This run uses the ASAP7 PDK with modified .lib files. The gates' delay, capacitance and power values were changed, so the results differ from those of the original ASAP7. The other PDK files (.lef, .gds, wire RC) are unchanged.

==> src/rtl/dot_result_reader_if.sv <==
// dot_result_reader_if: bus bundle between the dot-product engine, the result
// reader and the downstream sorter.
//   done / M                   : engine completion pulse and modulation order
//   inReadAddr                 : reader -> engine read address
//   in{a,b,c,d}{Real,Imag}     : engine read data, valid one cycle after address
//   outReal/outImag/outIdx/outLast/outValid/outReady : serial sample stream
//   busy / overrun             : reader status
// Modports: master = reader side, slave = engine/sorter/testbench side.
interface dot_result_reader_if #(
    parameter int unsigned WIDTH      = 16,
    parameter int unsigned ADDR_WIDTH = 7
);
    logic                  done;
    logic [1:0]            M;
    logic [ADDR_WIDTH-1:0] inReadAddr;
    logic [WIDTH-1:0]      inaReal;
    logic [WIDTH-1:0]      inaImag;
    logic [WIDTH-1:0]      inbReal;
    logic [WIDTH-1:0]      inbImag;
    logic [WIDTH-1:0]      incReal;
    logic [WIDTH-1:0]      incImag;
    logic [WIDTH-1:0]      indReal;
    logic [WIDTH-1:0]      indImag;
    logic [WIDTH-1:0]      outReal;
    logic [WIDTH-1:0]      outImag;
    logic                  outValid;
    logic                  outReady;
    logic [ADDR_WIDTH+1:0] outIdx;
    logic                  outLast;
    logic                  busy;
    logic                  overrun;

    modport master (
        input  done, M,
        input  inaReal, inaImag, inbReal, inbImag,
        input  incReal, incImag, indReal, indImag,
        input  outReady,
        output inReadAddr,
        output outReal, outImag, outValid, outIdx, outLast,
        output busy, overrun
    );

    modport slave (
        output done, M,
        output inaReal, inaImag, inbReal, inbImag,
        output incReal, incImag, indReal, indImag,
        output outReady,
        input  inReadAddr,
        input  outReal, outImag, outValid, outIdx, outLast,
        input  busy, overrun
    );
endinterface

==> src/rtl/dot_result_reader.sv <==
// dot_result_reader: drains the dot-product engine result buffer after done,
// reading four complex lanes (a..d) per address and serialising them into a
// valid/ready sample stream. Frame length is 4*N beats, N set by M
// (QPSK 4, QAM16 16, QAM64 64, QAM256 128 words, clamped to 2^ADDR_WIDTH).
// Ports: clk, rst (synchronous, active-high), bus (dot_result_reader_if.master).
// Optional macro READER_PREFETCH_EN: prefetches the next word into a spare hold
// register during lane 2 so the stream sustains one beat per cycle.
module dot_result_reader #(
    parameter int unsigned WIDTH      = 16,
    parameter int unsigned ADDR_WIDTH = 7
) (
    input  logic                clk,
    input  logic                rst,
    dot_result_reader_if.master bus
);
    localparam int unsigned IDX_WIDTH = ADDR_WIDTH + 2;
    localparam int unsigned MAX_WORDS = 32'(1) << ADDR_WIDTH;

    typedef enum logic [1:0] {IDLE, FETCH, CAPTURE, EMIT} state_t;
    typedef logic [3:0][WIDTH-1:0] lanes_t;

    state_t                state_q, state_d;
    logic [ADDR_WIDTH-1:0] word_q, word_d;
    logic [ADDR_WIDTH-1:0] last_q, last_d;
    logic [1:0]            lane_q, lane_d;
    lanes_t                hold_re_q, hold_re_d;
    lanes_t                hold_im_q, hold_im_d;
    logic [ADDR_WIDTH-1:0] addr_q, addr_d;
    logic [WIDTH-1:0]      out_re_q, out_re_d;
    logic [WIDTH-1:0]      out_im_q, out_im_d;
    logic                  out_valid_q, out_valid_d;
    logic [IDX_WIDTH-1:0]  out_idx_q, out_idx_d;
    logic                  out_last_q, out_last_d;
    logic                  busy_q, busy_d;
    logic                  overrun_q, overrun_d;

    lanes_t                in_re, in_im;
    logic                  xfer;
    logic [1:0]            lane_n;
    logic [ADDR_WIDTH-1:0] word_n;

`ifdef READER_PREFETCH_EN
    lanes_t                spare_re_q, spare_re_d;
    lanes_t                spare_im_q, spare_im_d;
    logic                  pf_req_q, pf_req_d;   // prefetch address visible this cycle
    logic                  pf_cap_q, pf_cap_d;   // prefetch data valid this cycle
    lanes_t                nxt_re, nxt_im;
`endif

    // Index of the final word for a modulation order, clamped to the buffer depth.
    function automatic logic [ADDR_WIDTH-1:0] last_word(input logic [1:0] m);
        int unsigned n;
        case (m)
            2'b00:   n = 4;
            2'b01:   n = 16;
            2'b10:   n = 64;
            default: n = 128;
        endcase
        if (n > MAX_WORDS) n = MAX_WORDS;
        return ADDR_WIDTH'(n - 1);
    endfunction

    // Lane 0 = a ... lane 3 = d.
    assign in_re  = {bus.indReal, bus.incReal, bus.inbReal, bus.inaReal};
    assign in_im  = {bus.indImag, bus.incImag, bus.inbImag, bus.inaImag};
    assign xfer   = out_valid_q & bus.outReady;
    assign lane_n = lane_q + 2'd1;
    assign word_n = word_q + ADDR_WIDTH'(1);

`ifdef READER_PREFETCH_EN
    // Next word comes straight off the engine bus if it lands this cycle.
    assign nxt_re = pf_cap_q ? in_re : spare_re_q;
    assign nxt_im = pf_cap_q ? in_im : spare_im_q;
`endif

    // State register and all datapath registers.
    always_ff @(posedge clk) begin
        if (rst) begin
            state_q     <= IDLE;
            word_q      <= '0;
            last_q      <= '0;
            lane_q      <= '0;
            hold_re_q   <= '0;
            hold_im_q   <= '0;
            addr_q      <= '0;
            out_re_q    <= '0;
            out_im_q    <= '0;
            out_valid_q <= 1'b0;
            out_idx_q   <= '0;
            out_last_q  <= 1'b0;
            busy_q      <= 1'b0;
            overrun_q   <= 1'b0;
`ifdef READER_PREFETCH_EN
            spare_re_q  <= '0;
            spare_im_q  <= '0;
            pf_req_q    <= 1'b0;
            pf_cap_q    <= 1'b0;
`endif
        end else begin
            state_q     <= state_d;
            word_q      <= word_d;
            last_q      <= last_d;
            lane_q      <= lane_d;
            hold_re_q   <= hold_re_d;
            hold_im_q   <= hold_im_d;
            addr_q      <= addr_d;
            out_re_q    <= out_re_d;
            out_im_q    <= out_im_d;
            out_valid_q <= out_valid_d;
            out_idx_q   <= out_idx_d;
            out_last_q  <= out_last_d;
            busy_q      <= busy_d;
            overrun_q   <= overrun_d;
`ifdef READER_PREFETCH_EN
            spare_re_q  <= spare_re_d;
            spare_im_q  <= spare_im_d;
            pf_req_q    <= pf_req_d;
            pf_cap_q    <= pf_cap_d;
`endif
        end
    end

    // Next-state and next-output logic.
    always_comb begin
        state_d     = state_q;
        word_d      = word_q;
        last_d      = last_q;
        lane_d      = lane_q;
        hold_re_d   = hold_re_q;
        hold_im_d   = hold_im_q;
        addr_d      = addr_q;
        out_re_d    = out_re_q;
        out_im_d    = out_im_q;
        out_valid_d = out_valid_q;
        out_idx_d   = out_idx_q;
        out_last_d  = out_last_q;
        busy_d      = busy_q;
        overrun_d   = overrun_q;
`ifdef READER_PREFETCH_EN
        spare_re_d  = spare_re_q;
        spare_im_d  = spare_im_q;
        pf_req_d    = 1'b0;
        pf_cap_d    = pf_req_q;
        if (pf_cap_q) begin
            spare_re_d = in_re;
            spare_im_d = in_im;
        end
`endif

        // A done arriving while a frame is in flight (including its final
        // beat cycle) is dropped and flagged.
        if (bus.done && busy_q) overrun_d = 1'b1;

        case (state_q)
            IDLE: begin
                if (bus.done) begin
                    last_d  = last_word(bus.M);
                    word_d  = '0;
                    addr_d  = '0;
                    busy_d  = 1'b1;
                    state_d = FETCH;
                end
            end
            FETCH: begin
                state_d = CAPTURE;
            end
            CAPTURE: begin
                hold_re_d   = in_re;
                hold_im_d   = in_im;
                lane_d      = 2'd0;
                out_re_d    = in_re[0];
                out_im_d    = in_im[0];
                out_idx_d   = {word_q, 2'd0};
                out_last_d  = 1'b0;
                out_valid_d = 1'b1;
                state_d     = EMIT;
            end
            EMIT: begin
                if (xfer) begin
                    if (lane_q == 2'd3) begin
                        if (word_q == last_q) begin
                            out_valid_d = 1'b0;
                            out_last_d  = 1'b0;
                            busy_d      = 1'b0;
                            state_d     = IDLE;
                        end else begin
                            word_d = word_n;
`ifdef READER_PREFETCH_EN
                            hold_re_d  = nxt_re;
                            hold_im_d  = nxt_im;
                            lane_d     = 2'd0;
                            out_re_d   = nxt_re[0];
                            out_im_d   = nxt_im[0];
                            out_idx_d  = {word_n, 2'd0};
                            out_last_d = 1'b0;
`else
                            addr_d      = word_n;
                            out_valid_d = 1'b0;
                            out_last_d  = 1'b0;
                            state_d     = FETCH;
`endif
                        end
                    end else begin
                        lane_d     = lane_n;
                        out_re_d   = hold_re_q[lane_n];
                        out_im_d   = hold_im_q[lane_n];
                        out_idx_d  = {word_q, lane_n};
                        out_last_d = (lane_n == 2'd3) && (word_q == last_q);
`ifdef READER_PREFETCH_EN
                        // Entering lane 2 with words left: issue the next address.
                        if ((lane_q == 2'd1) && (word_q != last_q)) begin
                            addr_d   = word_n;
                            pf_req_d = 1'b1;
                        end
`endif
                    end
                end
            end
            default: state_d = IDLE;
        endcase
    end

    assign bus.inReadAddr = addr_q;
    assign bus.outReal    = out_re_q;
    assign bus.outImag    = out_im_q;
    assign bus.outValid   = out_valid_q;
    assign bus.outIdx     = out_idx_q;
    assign bus.outLast    = out_last_q;
    assign bus.busy       = busy_q;
    assign bus.overrun    = overrun_q;

endmodule

==> src/flat_wrapper.sv <==
// flat-port wrapper written by rule: the top's interface ports become plain ports
module dot_result_reader_flat 
#(
    parameter int unsigned WIDTH      = 16,
    parameter int unsigned ADDR_WIDTH = 7
)
  (clk, rst, bus_done, bus_M, bus_inaReal, bus_inaImag, bus_inbReal, bus_inbImag, bus_incReal, bus_incImag, bus_indReal, bus_indImag, bus_outReady, bus_inReadAddr, bus_outReal, bus_outImag, bus_outValid, bus_outIdx, bus_outLast, bus_busy, bus_overrun);
  dot_result_reader_if #(.WIDTH(WIDTH), .ADDR_WIDTH(ADDR_WIDTH)) bus_i ();
  input  logic clk;
  input  logic rst;
  input wire logic [$bits(bus_i.done)-1:0] bus_done;
  input wire logic [$bits(bus_i.M)-1:0] bus_M;
  input wire logic [$bits(bus_i.inaReal)-1:0] bus_inaReal;
  input wire logic [$bits(bus_i.inaImag)-1:0] bus_inaImag;
  input wire logic [$bits(bus_i.inbReal)-1:0] bus_inbReal;
  input wire logic [$bits(bus_i.inbImag)-1:0] bus_inbImag;
  input wire logic [$bits(bus_i.incReal)-1:0] bus_incReal;
  input wire logic [$bits(bus_i.incImag)-1:0] bus_incImag;
  input wire logic [$bits(bus_i.indReal)-1:0] bus_indReal;
  input wire logic [$bits(bus_i.indImag)-1:0] bus_indImag;
  input wire logic [$bits(bus_i.outReady)-1:0] bus_outReady;
  output wire logic [$bits(bus_i.inReadAddr)-1:0] bus_inReadAddr;
  output wire logic [$bits(bus_i.outReal)-1:0] bus_outReal;
  output wire logic [$bits(bus_i.outImag)-1:0] bus_outImag;
  output wire logic [$bits(bus_i.outValid)-1:0] bus_outValid;
  output wire logic [$bits(bus_i.outIdx)-1:0] bus_outIdx;
  output wire logic [$bits(bus_i.outLast)-1:0] bus_outLast;
  output wire logic [$bits(bus_i.busy)-1:0] bus_busy;
  output wire logic [$bits(bus_i.overrun)-1:0] bus_overrun;
  assign bus_i.done = bus_done;
  assign bus_i.M = bus_M;
  assign bus_i.inaReal = bus_inaReal;
  assign bus_i.inaImag = bus_inaImag;
  assign bus_i.inbReal = bus_inbReal;
  assign bus_i.inbImag = bus_inbImag;
  assign bus_i.incReal = bus_incReal;
  assign bus_i.incImag = bus_incImag;
  assign bus_i.indReal = bus_indReal;
  assign bus_i.indImag = bus_indImag;
  assign bus_i.outReady = bus_outReady;
  assign bus_inReadAddr = bus_i.inReadAddr;
  assign bus_outReal = bus_i.outReal;
  assign bus_outImag = bus_i.outImag;
  assign bus_outValid = bus_i.outValid;
  assign bus_outIdx = bus_i.outIdx;
  assign bus_outLast = bus_i.outLast;
  assign bus_busy = bus_i.busy;
  assign bus_overrun = bus_i.overrun;
  dot_result_reader #(.WIDTH(WIDTH), .ADDR_WIDTH(ADDR_WIDTH)) u_core (.clk(clk), .rst(rst), .bus(bus_i));
endmodule
==> config.mk <==
export PLATFORM = asap7
export DESIGN_NAME = dot_result_reader_flat
export DESIGN_NICKNAME = d
export VERILOG_FILES = /design/src/rtl/dot_result_reader_if.sv /design/src/rtl/dot_result_reader.sv /design/src/flat_wrapper.sv
export SDC_FILE = /design/constraint.sdc
export NUM_CORES = 1
export LEC_CHECK = 0
export BUFFER_PORTS_ARGS = -buffer_cell BUFx2_ASAP7_75t_R
export CORE_ASPECT_RATIO = 0.8
export CORE_MARGIN = 2
export CORE_UTILIZATION = 41
export CORNER = TC
export DETAILED_ROUTE_END_ITERATION = 10
export GPL_TIMING_DRIVEN = 0
export PLACE_DENSITY = 0.69
export SYNTH_ARGS = -nofsm -noshare
export SYNTH_HDL_FRONTEND = slang
export SYNTH_SLANG_ARGS = --single-unit
export TC_NLDM_LIB_FILES = /design/modified/asap7sc7p5t_AO_RVT_TT_nldm_211120.lib /design/modified/asap7sc7p5t_INVBUF_RVT_TT_nldm_220122.lib /design/modified/asap7sc7p5t_OA_RVT_TT_nldm_211120.lib /design/modified/asap7sc7p5t_SIMPLE_RVT_TT_nldm_211120.lib /design/modified/asap7sc7p5t_SEQ_RVT_TT_nldm_220123.lib
==> constraint.sdc <==
# times in ps, capacitances in fF
create_clock -name clk -period 270 [get_ports clk]
set_clock_uncertainty 15 [all_clocks]
set_input_delay 27 -clock clk [delete_from_list [all_inputs] [get_ports clk]]
set_output_delay 27 -clock clk [all_outputs]
set_load 10 [all_outputs]
==> asap7_excerpts/config.mk <==
# Some lines of asap7/config.mk
# A value set with ?= is a default, which the design's own settings replace.
export DONT_USE_CELLS          = *x1p*_ASAP7* *xp*_ASAP7*
export DONT_USE_CELLS          += SDF* ICG*
export PLACE_DENSITY ?= 0.60
export MIN_ROUTING_LAYER       ?= M2
export MIN_CLK_ROUTING_LAYER   ?= M4
export MAX_ROUTING_LAYER       ?= M7
==> asap7_excerpts/tech.lef <==
# Some lines of asap7/lef/asap7_tech_1x_201209.lef
LAYER M1
  TYPE ROUTING ;
  DIRECTION VERTICAL ;
  PITCH 0.036 ;
  WIDTH 0.018 ;
END M1
LAYER M2
  TYPE ROUTING ;
  DIRECTION HORIZONTAL ;
  WIDTH 0.018 ;
  PITCH 0.045 0.036 ;
END M2
LAYER M3
  TYPE ROUTING ;
  DIRECTION VERTICAL ;
  PITCH 0.036 ;
  WIDTH 0.018 ;
END M3
LAYER M4
  TYPE ROUTING ;
  DIRECTION HORIZONTAL ;
  PITCH 0.048 ;
  WIDTH 0.024 ;
END M4
LAYER M5
  TYPE ROUTING ;
  DIRECTION VERTICAL ;
  PITCH 0.048 ;
  WIDTH 0.024 ;
END M5
LAYER M6
  TYPE ROUTING ;
  DIRECTION HORIZONTAL ;
  PITCH 0.064 ;
  WIDTH 0.032 ;
END M6
LAYER M7
  TYPE ROUTING ;
  DIRECTION VERTICAL ;
  PITCH 0.064 ;
  WIDTH 0.032 ;
  TYPE ROUTING ;
  DIRECTION VERTICAL ;
END M7
# Some lines of asap7/lef/asap7sc7p5t_28_R_1x_220121a.lef
SITE asap7sc7p5t
  CLASS CORE ;
  SIZE 0.054 BY 0.270 ;
END asap7sc7p5t
==> asap7_excerpts/setRC.tcl <==
# Some lines of asap7/setRC.tcl
# Resistance in kohm and capacitance in fF, per um of wire. Final timing uses extracted values instead.
set_layer_rc -layer M2 -resistance 4.62311E-02 -capacitance 1.84542E-01
set_layer_rc -layer M3 -resistance 3.63251E-02 -capacitance 1.53955E-01
set_layer_rc -layer M4 -resistance 2.03083E-02 -capacitance 1.89434E-01
set_layer_rc -layer M5 -resistance 1.93005E-02 -capacitance 1.71593E-01
set_layer_rc -layer M6 -resistance 1.18619E-02 -capacitance 1.76146E-01
set_layer_rc -layer M7 -resistance 1.25311E-02 -capacitance 1.47030E-01
set_wire_rc -signal -resistance 3.23151E-02 -capacitance 1.73323E-01
set_wire_rc -clock -resistance 5.13971E-02 -capacitance 1.44549E-01
==> asap7_excerpts/modified/cells.lib <==
/* modified .lib (not the original values) */
/* Excerpt of the modified library that the flow read. Cells: for some kinds of gate, the type with
   the most total area after synthesis (run 1). It also covers part of the worst setup path after
   synthesis (run 1). Some of that path's arcs have their delay table, with only the index points
   near the path's slews and loads. Where several tables fit an arc's edges, the slowest sets its
   delay; tables that set no delay on this path are left out. The other tables are samples, cut to
   their first index points. Units and nominal conditions, the same in each file, are given once.
   Other cells, attributes and tables are omitted. */
/* /design/modified/asap7sc7p5t_AO_RVT_TT_nldm_211120.lib (modified) */
library (asap7sc7p5t_AO_RVT_TT_nldm_211120) {
  delay_model : table_lookup;
  capacitive_load_unit (1,ff);
  leakage_power_unit : "1pW";
  time_unit : "1ps";
  voltage_unit : "1V";
  nom_voltage : 0.7;
  lu_table_template (delay_template_7x7_x1) {
    variable_1 : input_net_transition;
    variable_2 : total_output_net_capacitance;
  }
  cell (AOI211x1_ASAP7_75t_R) {
    area : 0.17496;
    leakage_power () {
      value : 115.931;
    }
    pin (Y) {
      direction : output;
      function : "(!A1 * !B * !C) + (!A2 * !B * !C)";
      max_capacitance : 46.08;
    }
    pin (A1) {
      direction : input;
      capacitance : 0.706363;
    }
    pin (A2) {
      direction : input;
      capacitance : 0.77835;
    }
    pin (B) {
      direction : input;
      capacitance : 0.757378;
    }
    pin (C) {
      direction : input;
      capacitance : 0.829203;
    }
  }
  cell (AOI21x1_ASAP7_75t_R) {
    area : 0.11664;
    pin (Y) {
      direction : output;
      function : "(!A1 * !B) + (!A2 * !B)";
      max_capacitance : 23.04;
      timing () {
        related_pin : "A1";
        timing_sense : negative_unate;
        timing_type : combinational;
        cell_fall (delay_template_7x7_x1) {
          index_1 ("20, 40, 80");
          index_2 ("1.44, 2.88, 5.76");
          values ( \
            "13.2399, 17.1063, 24.3555", \
            "17.2501, 22.3002, 30.464", \
            "22.4694, 29.0909, 40.0908" \
          );
        }
      }
    }
    pin (A1) {
      direction : input;
      capacitance : 0.956767;
    }
    pin (A2) {
      direction : input;
      capacitance : 0.828429;
    }
    pin (B) {
      direction : input;
      capacitance : 0.975558;
    }
  }
}
/* /design/modified/asap7sc7p5t_INVBUF_RVT_TT_nldm_220122.lib (modified) */
library (asap7sc7p5t_INVBUF_RVT_TT_nldm_211120) {
  lu_table_template (delay_template_7x7_x1) {
    variable_1 : input_net_transition;
    variable_2 : total_output_net_capacitance;
  }
  cell (BUFx2_ASAP7_75t_R) {
    area : 0.0729;
    leakage_power () {
      value : 248.295;
    }
    pin (Y) {
      direction : output;
      function : "A";
      max_capacitance : 92.16;
      timing () {
        related_pin : "A";
        timing_sense : positive_unate;
        timing_type : combinational;
        cell_fall (delay_template_7x7_x1) {
          index_1 ("5, 10, 20, 40");
          index_2 ("2.88, 5.76, 11.52");
          values ( \
            "12.4803, 15.5327, 21.146", \
            "13.4703, 16.5231, 22.1367", \
            "15.5551, 18.569, 24.2418", \
            "19.3845, 22.4493, 28.0856" \
          );
        }
      }
    }
    pin (A) {
      direction : input;
      capacitance : 0.486194;
    }
  }
  cell (INVx1_ASAP7_75t_R) {
    area : 0.04374;
    leakage_power () {
      value : 50.6472;
    }
    pin (Y) {
      direction : output;
      function : "!A";
      max_capacitance : 46.08;
    }
    pin (A) {
      direction : input;
      capacitance : 0.626127;
    }
  }
  cell (INVx2_ASAP7_75t_R) {
    area : 0.05832;
    pin (Y) {
      direction : output;
      function : "!A";
      max_capacitance : 92.16;
      timing () {
        related_pin : "A";
        timing_sense : negative_unate;
        timing_type : combinational;
        cell_rise (delay_template_7x7_x1) {
          index_1 ("20, 40");
          index_2 ("11.52, 23.04");
          values ( \
            "30.8284, 52.5826", \
            "38.0162, 59.6921" \
          );
        }
      }
    }
    pin (A) {
      direction : input;
      capacitance : 1.20474;
    }
  }
}
/* /design/modified/asap7sc7p5t_OA_RVT_TT_nldm_211120.lib (modified) */
library (asap7sc7p5t_OA_RVT_TT_nldm_211120) {
  lu_table_template (delay_template_7x7_x1) {
    variable_1 : input_net_transition;
    variable_2 : total_output_net_capacitance;
  }
  power_lut_template (power_template_7x7_x1) {
    variable_1 : input_transition_time;
    variable_2 : total_output_net_capacitance;
  }
  cell (OA211x2_ASAP7_75t_R) {
    area : 0.11664;
    leakage_power () {
      value : 237.669;
    }
    pin (Y) {
      direction : output;
      function : "(A1 * B * C) + (A2 * B * C)";
      max_capacitance : 92.16;
      timing () {
        related_pin : "B";
        timing_sense : positive_unate;
        timing_type : combinational;
        when : "(A1 * !A2 * C)";
        cell_rise (delay_template_7x7_x1) {
          index_1 ("5, 10, 20");
          index_2 ("1.44, 2.88");
          values ( \
            "23.656, 27.3047", \
            "24.7804, 28.4254", \
            "26.8852, 30.5284" \
          );
        }
      }
      internal_power () {
        related_pin : "C";
        when : "(!A1 * A2 * B)";
        rise_power (power_template_7x7_x1) {
          index_1 ("5, 10, 20");
          index_2 ("1.44, 2.88, 5.76");
          values ( \
            "0.1861, 0.192213, 0.200023", \
            "0.184151, 0.190401, 0.198748", \
            "0.182763, 0.188534, 0.196379" \
          );
        }
      }
    }
    pin (A1) {
      direction : input;
      capacitance : 0.590591;
    }
    pin (A2) {
      direction : input;
      capacitance : 0.625459;
    }
    pin (B) {
      direction : input;
      capacitance : 0.476513;
    }
    pin (C) {
      direction : input;
      capacitance : 0.489389;
    }
  }
}
/* /design/modified/asap7sc7p5t_SIMPLE_RVT_TT_nldm_211120.lib (modified) */
library (asap7sc7p5t_SIMPLE_RVT_TT_nldm_211120) {
  lu_table_template (delay_template_7x7_x1) {
    variable_1 : input_net_transition;
    variable_2 : total_output_net_capacitance;
  }
  power_lut_template (power_template_7x7_x1) {
    variable_1 : input_transition_time;
    variable_2 : total_output_net_capacitance;
  }
  cell (AND2x2_ASAP7_75t_R) {
    area : 0.08748;
    leakage_power () {
      value : 151.284;
    }
    pin (Y) {
      direction : output;
      function : "(A * B)";
      max_capacitance : 92.16;
      timing () {
        related_pin : "A";
        timing_sense : positive_unate;
        timing_type : combinational;
        cell_rise (delay_template_7x7_x1) {
          index_1 ("5, 10, 20");
          index_2 ("1.44, 2.88");
          values ( \
            "13.9313, 16.5003", \
            "14.7997, 17.3609", \
            "16.4548, 19.0116" \
          );
        }
      }
    }
    pin (A) {
      direction : input;
      capacitance : 0.502659;
    }
    pin (B) {
      direction : input;
      capacitance : 0.547375;
    }
  }
  cell (NAND2x1_ASAP7_75t_R) {
    area : 0.08748;
    leakage_power () {
      value : 111.307;
    }
    pin (Y) {
      direction : output;
      function : "(!A) + (!B)";
      max_capacitance : 46.08;
      timing () {
        related_pin : "B";
        timing_sense : negative_unate;
        timing_type : combinational;
        cell_rise (delay_template_7x7_x1) {
          index_1 ("10, 20, 40, 80");
          index_2 ("0.72, 1.44");
          values ( \
            "8.94256, 11.5884", \
            "11.7114, 14.7663", \
            "15.6428, 19.8108", \
            "21.2544, 27.0129" \
          );
        }
      }
      internal_power () {
        related_pin : "B";
        rise_power (power_template_7x7_x1) {
          index_1 ("5, 10, 20");
          index_2 ("0.72, 1.44");
          values ( \
            "0.180322, 0.187495", \
            "0.173228, 0.178848", \
            "0.166211, 0.170487" \
          );
        }
      }
    }
    pin (A) {
      direction : input;
      capacitance : 1.0892;
    }
    pin (B) {
      direction : input;
      capacitance : 1.08936;
    }
  }
  cell (NOR2x1_ASAP7_75t_R) {
    area : 0.08748;
    leakage_power () {
      value : 96.8341;
    }
    pin (Y) {
      direction : output;
      function : "(!A * !B)";
      max_capacitance : 46.08;
      timing () {
        related_pin : "A";
        timing_sense : negative_unate;
        timing_type : combinational;
        cell_rise (delay_template_7x7_x1) {
          index_1 ("5, 10, 20");
          index_2 ("0.72, 1.44, 2.88");
          values ( \
            "8.64141, 11.2537, 16.3999", \
            "10.0414, 12.6743, 17.8473", \
            "12.2642, 15.1939, 20.3946" \
          );
        }
      }
    }
    pin (A) {
      direction : input;
      capacitance : 0.941278;
    }
    pin (B) {
      direction : input;
      capacitance : 0.956149;
    }
  }
  cell (OR3x1_ASAP7_75t_R) {
    area : 0.08748;
    leakage_power () {
      value : 175.84;
    }
    pin (Y) {
      direction : output;
      function : "(A) + (B) + (C)";
      max_capacitance : 46.08;
      timing () {
        related_pin : "B";
        timing_sense : positive_unate;
        timing_type : combinational;
        cell_fall (delay_template_7x7_x1) {
          index_1 ("20, 40, 80");
          index_2 ("0.72, 1.44");
          values ( \
            "23.2246, 25.9149", \
            "26.5848, 29.3079", \
            "31.6433, 34.5054" \
          );
        }
      }
    }
    pin (A) {
      direction : input;
      capacitance : 0.550103;
    }
    pin (B) {
      direction : input;
      capacitance : 0.514348;
    }
    pin (C) {
      direction : input;
      capacitance : 0.514614;
    }
  }
  cell (XNOR2x2_ASAP7_75t_R) {
    area : 0.16038;
    leakage_power () {
      value : 411.574;
    }
    pin (Y) {
      direction : output;
      function : "(A * B) + (!A * !B)";
      max_capacitance : 92.16;
      timing () {
        related_pin : "A";
        timing_sense : positive_unate;
        timing_type : combinational;
        when : "B";
        cell_rise (delay_template_7x7_x1) {
          index_1 ("5, 10, 20");
          index_2 ("1.44, 2.88");
          values ( \
            "13.6299, 15.9301", \
            "14.3485, 16.6485", \
            "15.7478, 18.0401" \
          );
        }
      }
    }
    pin (A) {
      direction : input;
      capacitance : 0.865663;
    }
    pin (B) {
      direction : input;
      capacitance : 0.83691;
    }
  }
}
/* /design/modified/asap7sc7p5t_SEQ_RVT_TT_nldm_220123.lib (modified) */
library (asap7sc7p5t_SEQ_RVT_TT_nldm_220123) {
  lu_table_template (delay_template_7x7) {
    variable_1 : input_net_transition;
    variable_2 : total_output_net_capacitance;
  }
  power_lut_template (passive_power_template_7x1) {
    variable_1 : input_transition_time;
  }
  cell (DFFHQNx1_ASAP7_75t_R) {
    area : 0.2916;
    leakage_power () {
      value : 204.466;
    }
    pin (QN) {
      direction : output;
      function : "IQN";
      max_capacitance : 46.08;
      timing () {
        related_pin : "CLK";
        timing_sense : non_unate;
        timing_type : rising_edge;
        cell_fall (delay_template_7x7) {
          index_1 ("5, 10");
          index_2 ("0.72, 1.44");
          values ( \
            "41.3108, 46.0725", \
            "42.8931, 47.6535" \
          );
        }
      }
    }
    pin (CLK) {
      direction : input;
      capacitance : 0.441504;
      internal_power () {
        when : "(!D * !QN)";
        fall_power (passive_power_template_7x1) {
          index_1 ("5, 10, 20");
          values ( \
            "0.70582, 0.701598, 0.694342" \
          );
        }
      }
    }
    pin (D) {
      direction : input;
      capacitance : 0.519704;
    }
    ff (IQN,IQNN) {
      clocked_on : "CLK";
      next_state : "!D";
    }
  }
}
Results with the modified .lib:
# --- The excerpt's cells in the synthesized netlist (run 1) ---
synth_cell_usage:
  columns: ["lib_cell", "n", "total_area_um2"]
  rows:
  - ["DFFHQNx1", 178, 51.905]
  - ["OA211x2", 165, 19.246]
  - ["NAND2x1", 168, 14.697]
  - ["BUFx2", 81, 5.905]
  - ["AOI211x1", 18, 3.149]
  - ["AND2x2", 32, 2.799]
  - ["INVx1", 59, 2.581]
  - ["OR3x1", 12, 1.050]
  - ["AOI21x1", 6, 0.700]
  - ["NOR2x1", 5, 0.437]
  - ["XNOR2x2", 1, 0.160]
  - ["INVx2", 1, 0.058]
  - ["other types (23)", 143, 17.700]
  - ["all cells", 869, 120.387]

# --- Cell delays on the worst setup path before layout (run 1) ---
# No wires, ideal clock.
synth_path_start:
  path_type: "register to register"
  launch_clock_arrival_ps: 0.0
synth_path_arcs:
  columns: ["lib_cell", "pins", "edges", "input_transition_ps", "output_load_fF", "arc_delay_ps"]
  rows:
  - ["DFFHQNx1", "CLK->QN", "rise->fall", 0.0, 1.20, 42.9]
  - ["INVx2", "A->Y", "fall->rise", 20.8, 14.02, 35.9]
  - ["AOI21x1", "A1->Y", "rise->fall", 60.9, 2.96, 26.1]
  - ["OR3x1", "B->Y", "fall->fall", 30.7, 0.49, 24.2]
  - ["BUFx2", "A->Y", "fall->fall", 8.0, 5.44, 15.8]
  - ["BUFx2", "A->Y", "fall->fall", 13.1, 10.35, 21.6]
  - ["NAND2x1", "B->Y", "fall->rise", 22.4, 0.48, 11.1]
  - ["OA211x2", "B->Y", "rise->rise", 13.1, 0.52, 23.1]
synth_path_end:
  arrival_time_ps: 200.7
  required_ps: 238.2
  path_slack_ps: 37.5

Results with the modified .lib:
==> results.json, run 1 <==
{
  "r2r_end": "u_core.bus.outReal[7]$_SDFFE_PP0P_",
  "gp_congestion": 0.5916,
  "async_flop_share": 0,
  "clock_sinks": 178,
  "diodes": 0,
  "clock.fmax_mhz": 3991,
  "hp-class": "input port to flop",
  "internal_power_mw": 1.687,
  "vias": 10580,
  "drv_cap": 0,
  "min_period_over_period": 0.9279,
  "rr_startpoint": "u_core.bus.outIdx[1]$_SDFFE_PP0P_",
  "grt_util_m2": 0.2296,
  "synth_area_leaders": "DFFHQNx1, OA211x2, NAND2x1",
  "port_buffers": 185,
  "syn_to_final_growth_pct": 33.12,
  "yosysSeqAreaShare": 0.4311,
  "die_height_um": 19.33,
  "cts_tree": "built",
  "drv_slew": 0,
  "initial_core_util": 0.4177,
  "reg2reg_slack_ps": 19,
  "powerDensity_nw_per_um2": 14730,
  "status": "finished, final reports clean",
  "grt_use_m3": 0.1787,
  "worstMarginPinSlew_ps": 68.33,
  "setup_slack_ps": 19.47,
  "critPathRequiredTime_ps": 295,
  "dieWidth_um": 23.16,
  "syn_area_um2": 120.4,
  "drc_errors": 0,
  "syn_nets": 1003,
  "gr-usage-m4": 0.02979,
  "rsz0062_at_grt": "false",
  "post-place-cells": 1166,
  "yosysTopAreaCell": "DFFHQNx1",
  "cts_buffers": 17,
  "cp-start-kind": "flop",
  "p_seq_frac": 0.507,
  "whs_path_depth": 4,
  "dr.pass1.iters": 4,
  "critPathKind": "flop to flop",
  "num_rows": 56,
  "netlist.area_leader.share": 0.4311,
  "p_sw_mw": 0.6735,
  "synth_comb_area_leader": "compound AO/OA/AOI/OAI gates",
  "cts-root-to-sink-buffers": 2,
  "instances_no_fill": 1445,
  "path_clk_slew_ps": 10,
  "period_needed_ps": 250.5,
  "swShare": 0.2853,
  "drtAntennaViolNets": 0,
  "core_area_um2": 288.2,
  "cp.arrival_ps": 276,
  "routed_wl_um": 3664,
  "combPwrFrac": 0.240,
  "min_from": "bus_inaReal[10]",
  "grt_max_degree": 17,
  "ys_types": 35,
  "slew_headroom": 0.7865,
  "drive_above_1_share": 0.6039,
  "power_frac_clock": 0.253,
  "track_usage": 0.09689,
  "min_to": "u_core.bus.outReal[10]$_SDFFE_PP0P_",
  "whs_ps": 2.504,
  "crit_path_max_fanout": 10,
  "grt_busiest_layer": "M2",
  "grt_pass1_vias": 9722,
  "syn_avg_cell_area_um2": 0.1385,
  "overflow": 0,
  "wl_per_cell_um": 2.536,
  "fin_tns_setup_ps": 0,
  "hold_viol": 0,
  "synth-xor-area-share": 0.001332,
  "dieArea_um2": 447.6,
  "synth-seq-cells": 178,
  "clockRootBuffer": "BUFx4",
  "viasPerCell": 7.325,
  "power_mw": 2.360,
  "yosys.area_share.simple": 0.1806,
  "ioPinCount": 186,
  "fin_nets": 1455,
  "reg2reg_depth": 7,
  "power.leakage_nw": 198.1,
  "dp_hpwl_um": 2708,
  "grt_pass1_wl_um": 5413,
  "ir_drop_v": 0.004191,
  "place_ws_ps": 27.66,
  "synth_compound_area_frac": 0.3105,
  "nFillCells": 1512,
  "drt_iter0_markers": 264,
  "setup_viol": 0,
  "yosysWarnings": 1,
  "htreeDepth": 4,
  "clkLatencyLatePin_ps": 47,
  "synth_cells": 869,
  "crit_path_end_kind": "flop",
  "ys.flop_type": "DFFHQNx1",
  "synthAdderAreaFrac": 0
}
==> power groups by stage <==
stage / registers, mW / logic, mW / clock network [mW]
floorplan: 1.21 / 0.409 / 0
global placement: 1.22 / 0.507 / 0
detailed placement: 1.22 / 0.510 / 0
CTS: 1.20 / 0.564 / 0.598
global route: 1.20 / 0.591 / 0.619
finish: 1.20 / 0.568 / 0.597
==> sequential cells by signal, summed over array words and instances, names as in the netlist <==
name                   cells
u_core.last_q              4
u_core.bus.inReadAddr      7
u_core.hold_im_q          60
u_core.bus.overrun         1
u_core.hold_re_q          60
u_core.bus.outIdx          9
u_core.state_q             2
u_core.bus.outLast         1
u_core.bus.busy            1
u_core.bus.outReal        16
u_core.bus.outImag        16
u_core.bus.outValid        1
==> through the flow <==
step | utilization | area, um^2
detailed placement | 0.4758 | 137.1
global placement | 0.4758 | 137.1
global route | 0.5561 | 160.3
CTS | 0.5540 | 159.7
finish | 0.5561 | 160.3
floorplan | - | 120.4
==> synth_stat cells (all sizes together), types with 2 or more instances <==
cell    count
AOI21       6
AND2       32
INV        61
OAI21      13
NAND3       2
DFFHQN    178
OA211     165
AND3        6
OA22       15
NAND2     168
AO21       32
NOR3        3
AO221       5
OR4         3
OA222      16
OR2         7
BUF        87
AOI221      3
OA21       12
AOI211     18
OR3        12
OAI22      14
NOR2        6
==> cell families after synthesis <==
logic type,count (synthesis)
compound gates,301
xor+xnor,1
flops,178
buf+inv,148
simple gates,241
==> per-layer routing <==
layer,routed length (um),share of wire
M6,0,0
M4,395,0.11
M2,1470,0.40
M3,1581,0.43
M7,0,0
M5,216,0.059
==> what timing repair did <==
item,4_1_cts,5_1_grt
resized for setup,0,0
endpoints found under the hold margin,134,8
hold buffers,240,8
setup buffers,0,0
==> cell type report <==
| class | count | area, um^2 | share of cell area |
|---|---|---|---|
| Buffer | 87 | 6.488 | 0.04048 |
| Clock buffer | 19 | 3.922 | 0.02447 |
| Clock inverter | 12 | 1.123 | 0.007005 |
| Inverter | 61 | 2.712 | 0.01692 |
| Multi-Input combinational cell | 543 | 59.28 | 0.3699 |
| Sequential cell | 178 | 51.90 | 0.3239 |
| Tap cell | 112 | 3.266 | 0.02038 |
| Timing Repair Buffer | 433 | 31.57 | 0.1970 |
==> cell usage in the layout (no fill, tap or decap), types with 2 or more instances in the layout <==
| cell | count |
|---|---|
| AND2x2 | 32 |
| AND3x1 | 5 |
| AO21x1 | 32 |
| AO221x1 | 5 |
| AOI211x1 | 18 |
| AOI21x1 | 6 |
| AOI221x1 | 3 |
| BUFx10 | 16 |
| BUFx2 | 514 |
| BUFx3 | 5 |
| DFFHQNx1 | 178 |
| INVx1 | 59 |
| INVx2 | 2 |
| INVx3 | 4 |
| INVx5 | 6 |
| INVx6 | 2 |
| NAND2x1 | 168 |
| NAND3x1 | 2 |
| NOR2x1 | 5 |
| NOR3x1 | 2 |
| OA211x2 | 165 |
| OA21x2 | 12 |
| OA222x2 | 16 |
| OA22x2 | 15 |
| OAI21x1 | 13 |
| OAI22x1 | 14 |
| OR2x2 | 7 |
| OR3x1 | 12 |
| OR4x1 | 3 |
==> how the worst max path moves through the flow <==
| stage | start | endpoint | slack [ps] | depth (start not counted) |
|---|---|---|---|---|
| floorplan | u_core.bus.outValid$_SDFFE_PP0P_ | u_core.bus.outReal[11]$_SDFFE_PP0P_ | 37 | 7 |
| global placement | u_core.bus.outIdx[1]$_SDFFE_PP0P_ | u_core.bus.outReal[6]$_SDFFE_PP0P_ | 29 | 7 |
| detailed placement | u_core.bus.outIdx[1]$_SDFFE_PP0P_ | u_core.bus.outReal[7]$_SDFFE_PP0P_ | 28 | 7 |
| CTS | u_core.bus.outIdx[1]$_SDFFE_PP0P_ | u_core.bus.outReal[7]$_SDFFE_PP0P_ | 25 | 7 |
| global route | u_core.bus.outIdx[1]$_SDFFE_PP0P_ | u_core.bus.outReal[7]$_SDFFE_PP0P_ | 16 | 7 |
| finish | u_core.bus.outIdx[1]$_SDFFE_PP0P_ | u_core.bus.outReal[7]$_SDFFE_PP0P_ | 19 | 7 |
==> critical path: stages (launching register included) <==
cell and delay (ps):
DFFHQNx1 52, BUFx2 23, NAND2x1 25, BUFx2 25, BUFx2 28, OAI21x1 17
OA22x2 26, OA211x2 28
Power figures use the tool's default switching activity.
==> inputs of run 2 (changes only) <==
- RECOVER_POWER: default -> 100
Results with the modified .lib:
==> results.json, run 2 (synthesized netlist as in run 1, its figures left out) <==
{
  "drv_cap": 0,
  "post-cts-setup-buffers": 0,
  "whs_ps": 2.376,
  "track_usage": 0.09689,
  "wl_per_cell_um": 2.534,
  "drive_above_1_share": 0.6002,
  "min_from": "bus_inaReal[10]",
  "routed_wl_um": 3662,
  "critPathBufInv": 3,
  "mostFrequentLayoutCells": "BUFx2, DFFHQNx1, NAND2x1, OA211x2, INVx1",
  "setup_viol": 0,
  "ir_drop_v": 0.004197,
  "top_regs": "u_core.hold_im_q x60, u_core.hold_re_q x60",
  "status": "finished, final reports clean",
  "core_area_um2": 288.2,
  "period_needed_ps": 253.2,
  "instances_no_fill": 1445,
  "dieWidth_um": 23.16,
  "rsz0062_at_grt": "false",
  "rr_startpoint": "u_core.bus.outIdx[1]$_SDFFE_PP0P_",
  "worstMarginPinSlew_ps": 70.48,
  "post-place-cells": 1166,
  "viasPerCell": 7.303,
  "htreeDepth": 4,
  "port_buffers": 185,
  "dieArea_um2": 447.6,
  "power.leakage_nw": 197.1,
  "drc_errors": 0,
  "num_rows": 56,
  "crit_path_max_fanout": 10,
  "ioPinCount": 186,
  "die_height_um": 19.33,
  "cts-root-to-sink-buffers": 2,
  "min_period_over_period": 0.9377,
  "hp-class": "input port to flop",
  "max_stage_delay_ps": 52,
  "cts_buffers": 17,
  "cp.arrival_ps": 270,
  "crit_start": "u_core.bus.outIdx[1]$_SDFFE_PP0P_",
  "layout_commonest_cell": "BUFx2",
  "drt_iter0_markers": 244,
  "clock_sinks": 178,
  "fin_nets": 1455,
  "diodes": 0,
  "dp_hpwl_um": 2708,
  "syn_to_final_growth_pct": 32.83,
  "grt_pass1_wl_um": 5413,
  "gp_congestion": 0.5916,
  "clockRootBuffer": "BUFx4",
  "crit_path_end_kind": "flop",
  "clkLatencyLatePin_ps": 47,
  "overflow": 0,
  "drtAntennaViolNets": 0,
  "grt_max_degree": 17,
  "critPathSlowestCell": "DFFHQNx1",
  "powerDensity_nw_per_um2": 14750,
  "initial_core_util": 0.4177,
  "fin_tns_setup_ps": 0,
  "critPathRequiredTime_ps": 287,
  "hold_viol": 0,
  "critPathTopFamily": "buffers and inverters",
  "path_cells": "INVx1, BUFx2, AND3x1, NOR3x1, BUFx2, OA211x2, AOI211x1",
  "critPathKind": "flop to flop",
  "slew_headroom": 0.7798,
  "drv_slew": 0,
  "cpMostUsedCell": "BUFx2",
  "cp-start-kind": "flop",
  "dr.pass1.iters": 4,
  "cts_tree": "built",
  "vias": 10550,
  "clock.fmax_mhz": 3950,
  "path_clk_slew_ps": 10,
  "grt_pass1_vias": 9722
}
[run 2: metal layers]
metal | up-vias | global-route usage | wire length, um
M3 | 745 | 0.1787 | 1582
M2 | 5665 | 0.2296 | 1493
M6 | 0 | 0 | 1
M7 | - | 0 | 0
M4 | 152 | 0.02979 | 369
M1 | 3987 | - | -
M5 | 4 | 0.03709 | 216
[run 2: through the flow]
step	cell area, um^2	setup slack, ps	util	power (mW)
finish	159.9	16.82	0.5548	2.359
global route	159.9	9.111	0.5548	2.407
CTS	159.7	25.12	0.5540	2.358
detailed placement	137.1	27.66	0.4758	1.725
global placement	137.1	28.54	0.4758	1.722
floorplan	120.4	37.46	-	1.615
[run 2: worst paths after layout]
| check | slack (ps) | end | depth (start not counted) |
|---|---|---|---|
| max | 17 | u_core.bus.outImag[5]$_SDFFE_PP0P_ | 7 |
| min reg2reg | 36 | u_core.bus.outReal[15]$_SDFFE_PP0P_ | 1 |
| max reg2reg | 17 | u_core.bus.outImag[5]$_SDFFE_PP0P_ | 7 |
| min | 2 | u_core.bus.outReal[10]$_SDFFE_PP0P_ | 4 |
[run 2: area by class of cell]
class | count | area (um^2)
clock inverters | 12 | 1.123
well taps | 112 | 3.266
repair buffers | 433 | 31.57
inverters | 61 | 2.668
multi-input cells | 543 | 59.08
fillers | 1517 | 128.3
plain buffers | 87 | 6.386
clock buffers | 19 | 3.922
flip-flops and latches | 178 | 51.90
[run 2: power breakdown]
group,switching [mW],internal (mW)
sequential,0.0626,1.13
clock,0.307,0.291
combinational,0.303,0.262
total,0.673,1.69
[run 2: what timing repair did]
action,CTS,global route
resized for setup,0,0
endpoints found under the hold margin,134,8
hold buffers,240,8
[run 2: worst reg2reg max path, stage delays in order, from the launching register on]
cell and delay [ps]:
DFFHQNx1 52, INVx1 21, BUFx2 21, AND3x1 24, NOR3x1 28, BUFx2 24, OA211x2 41, AOI211x1 14
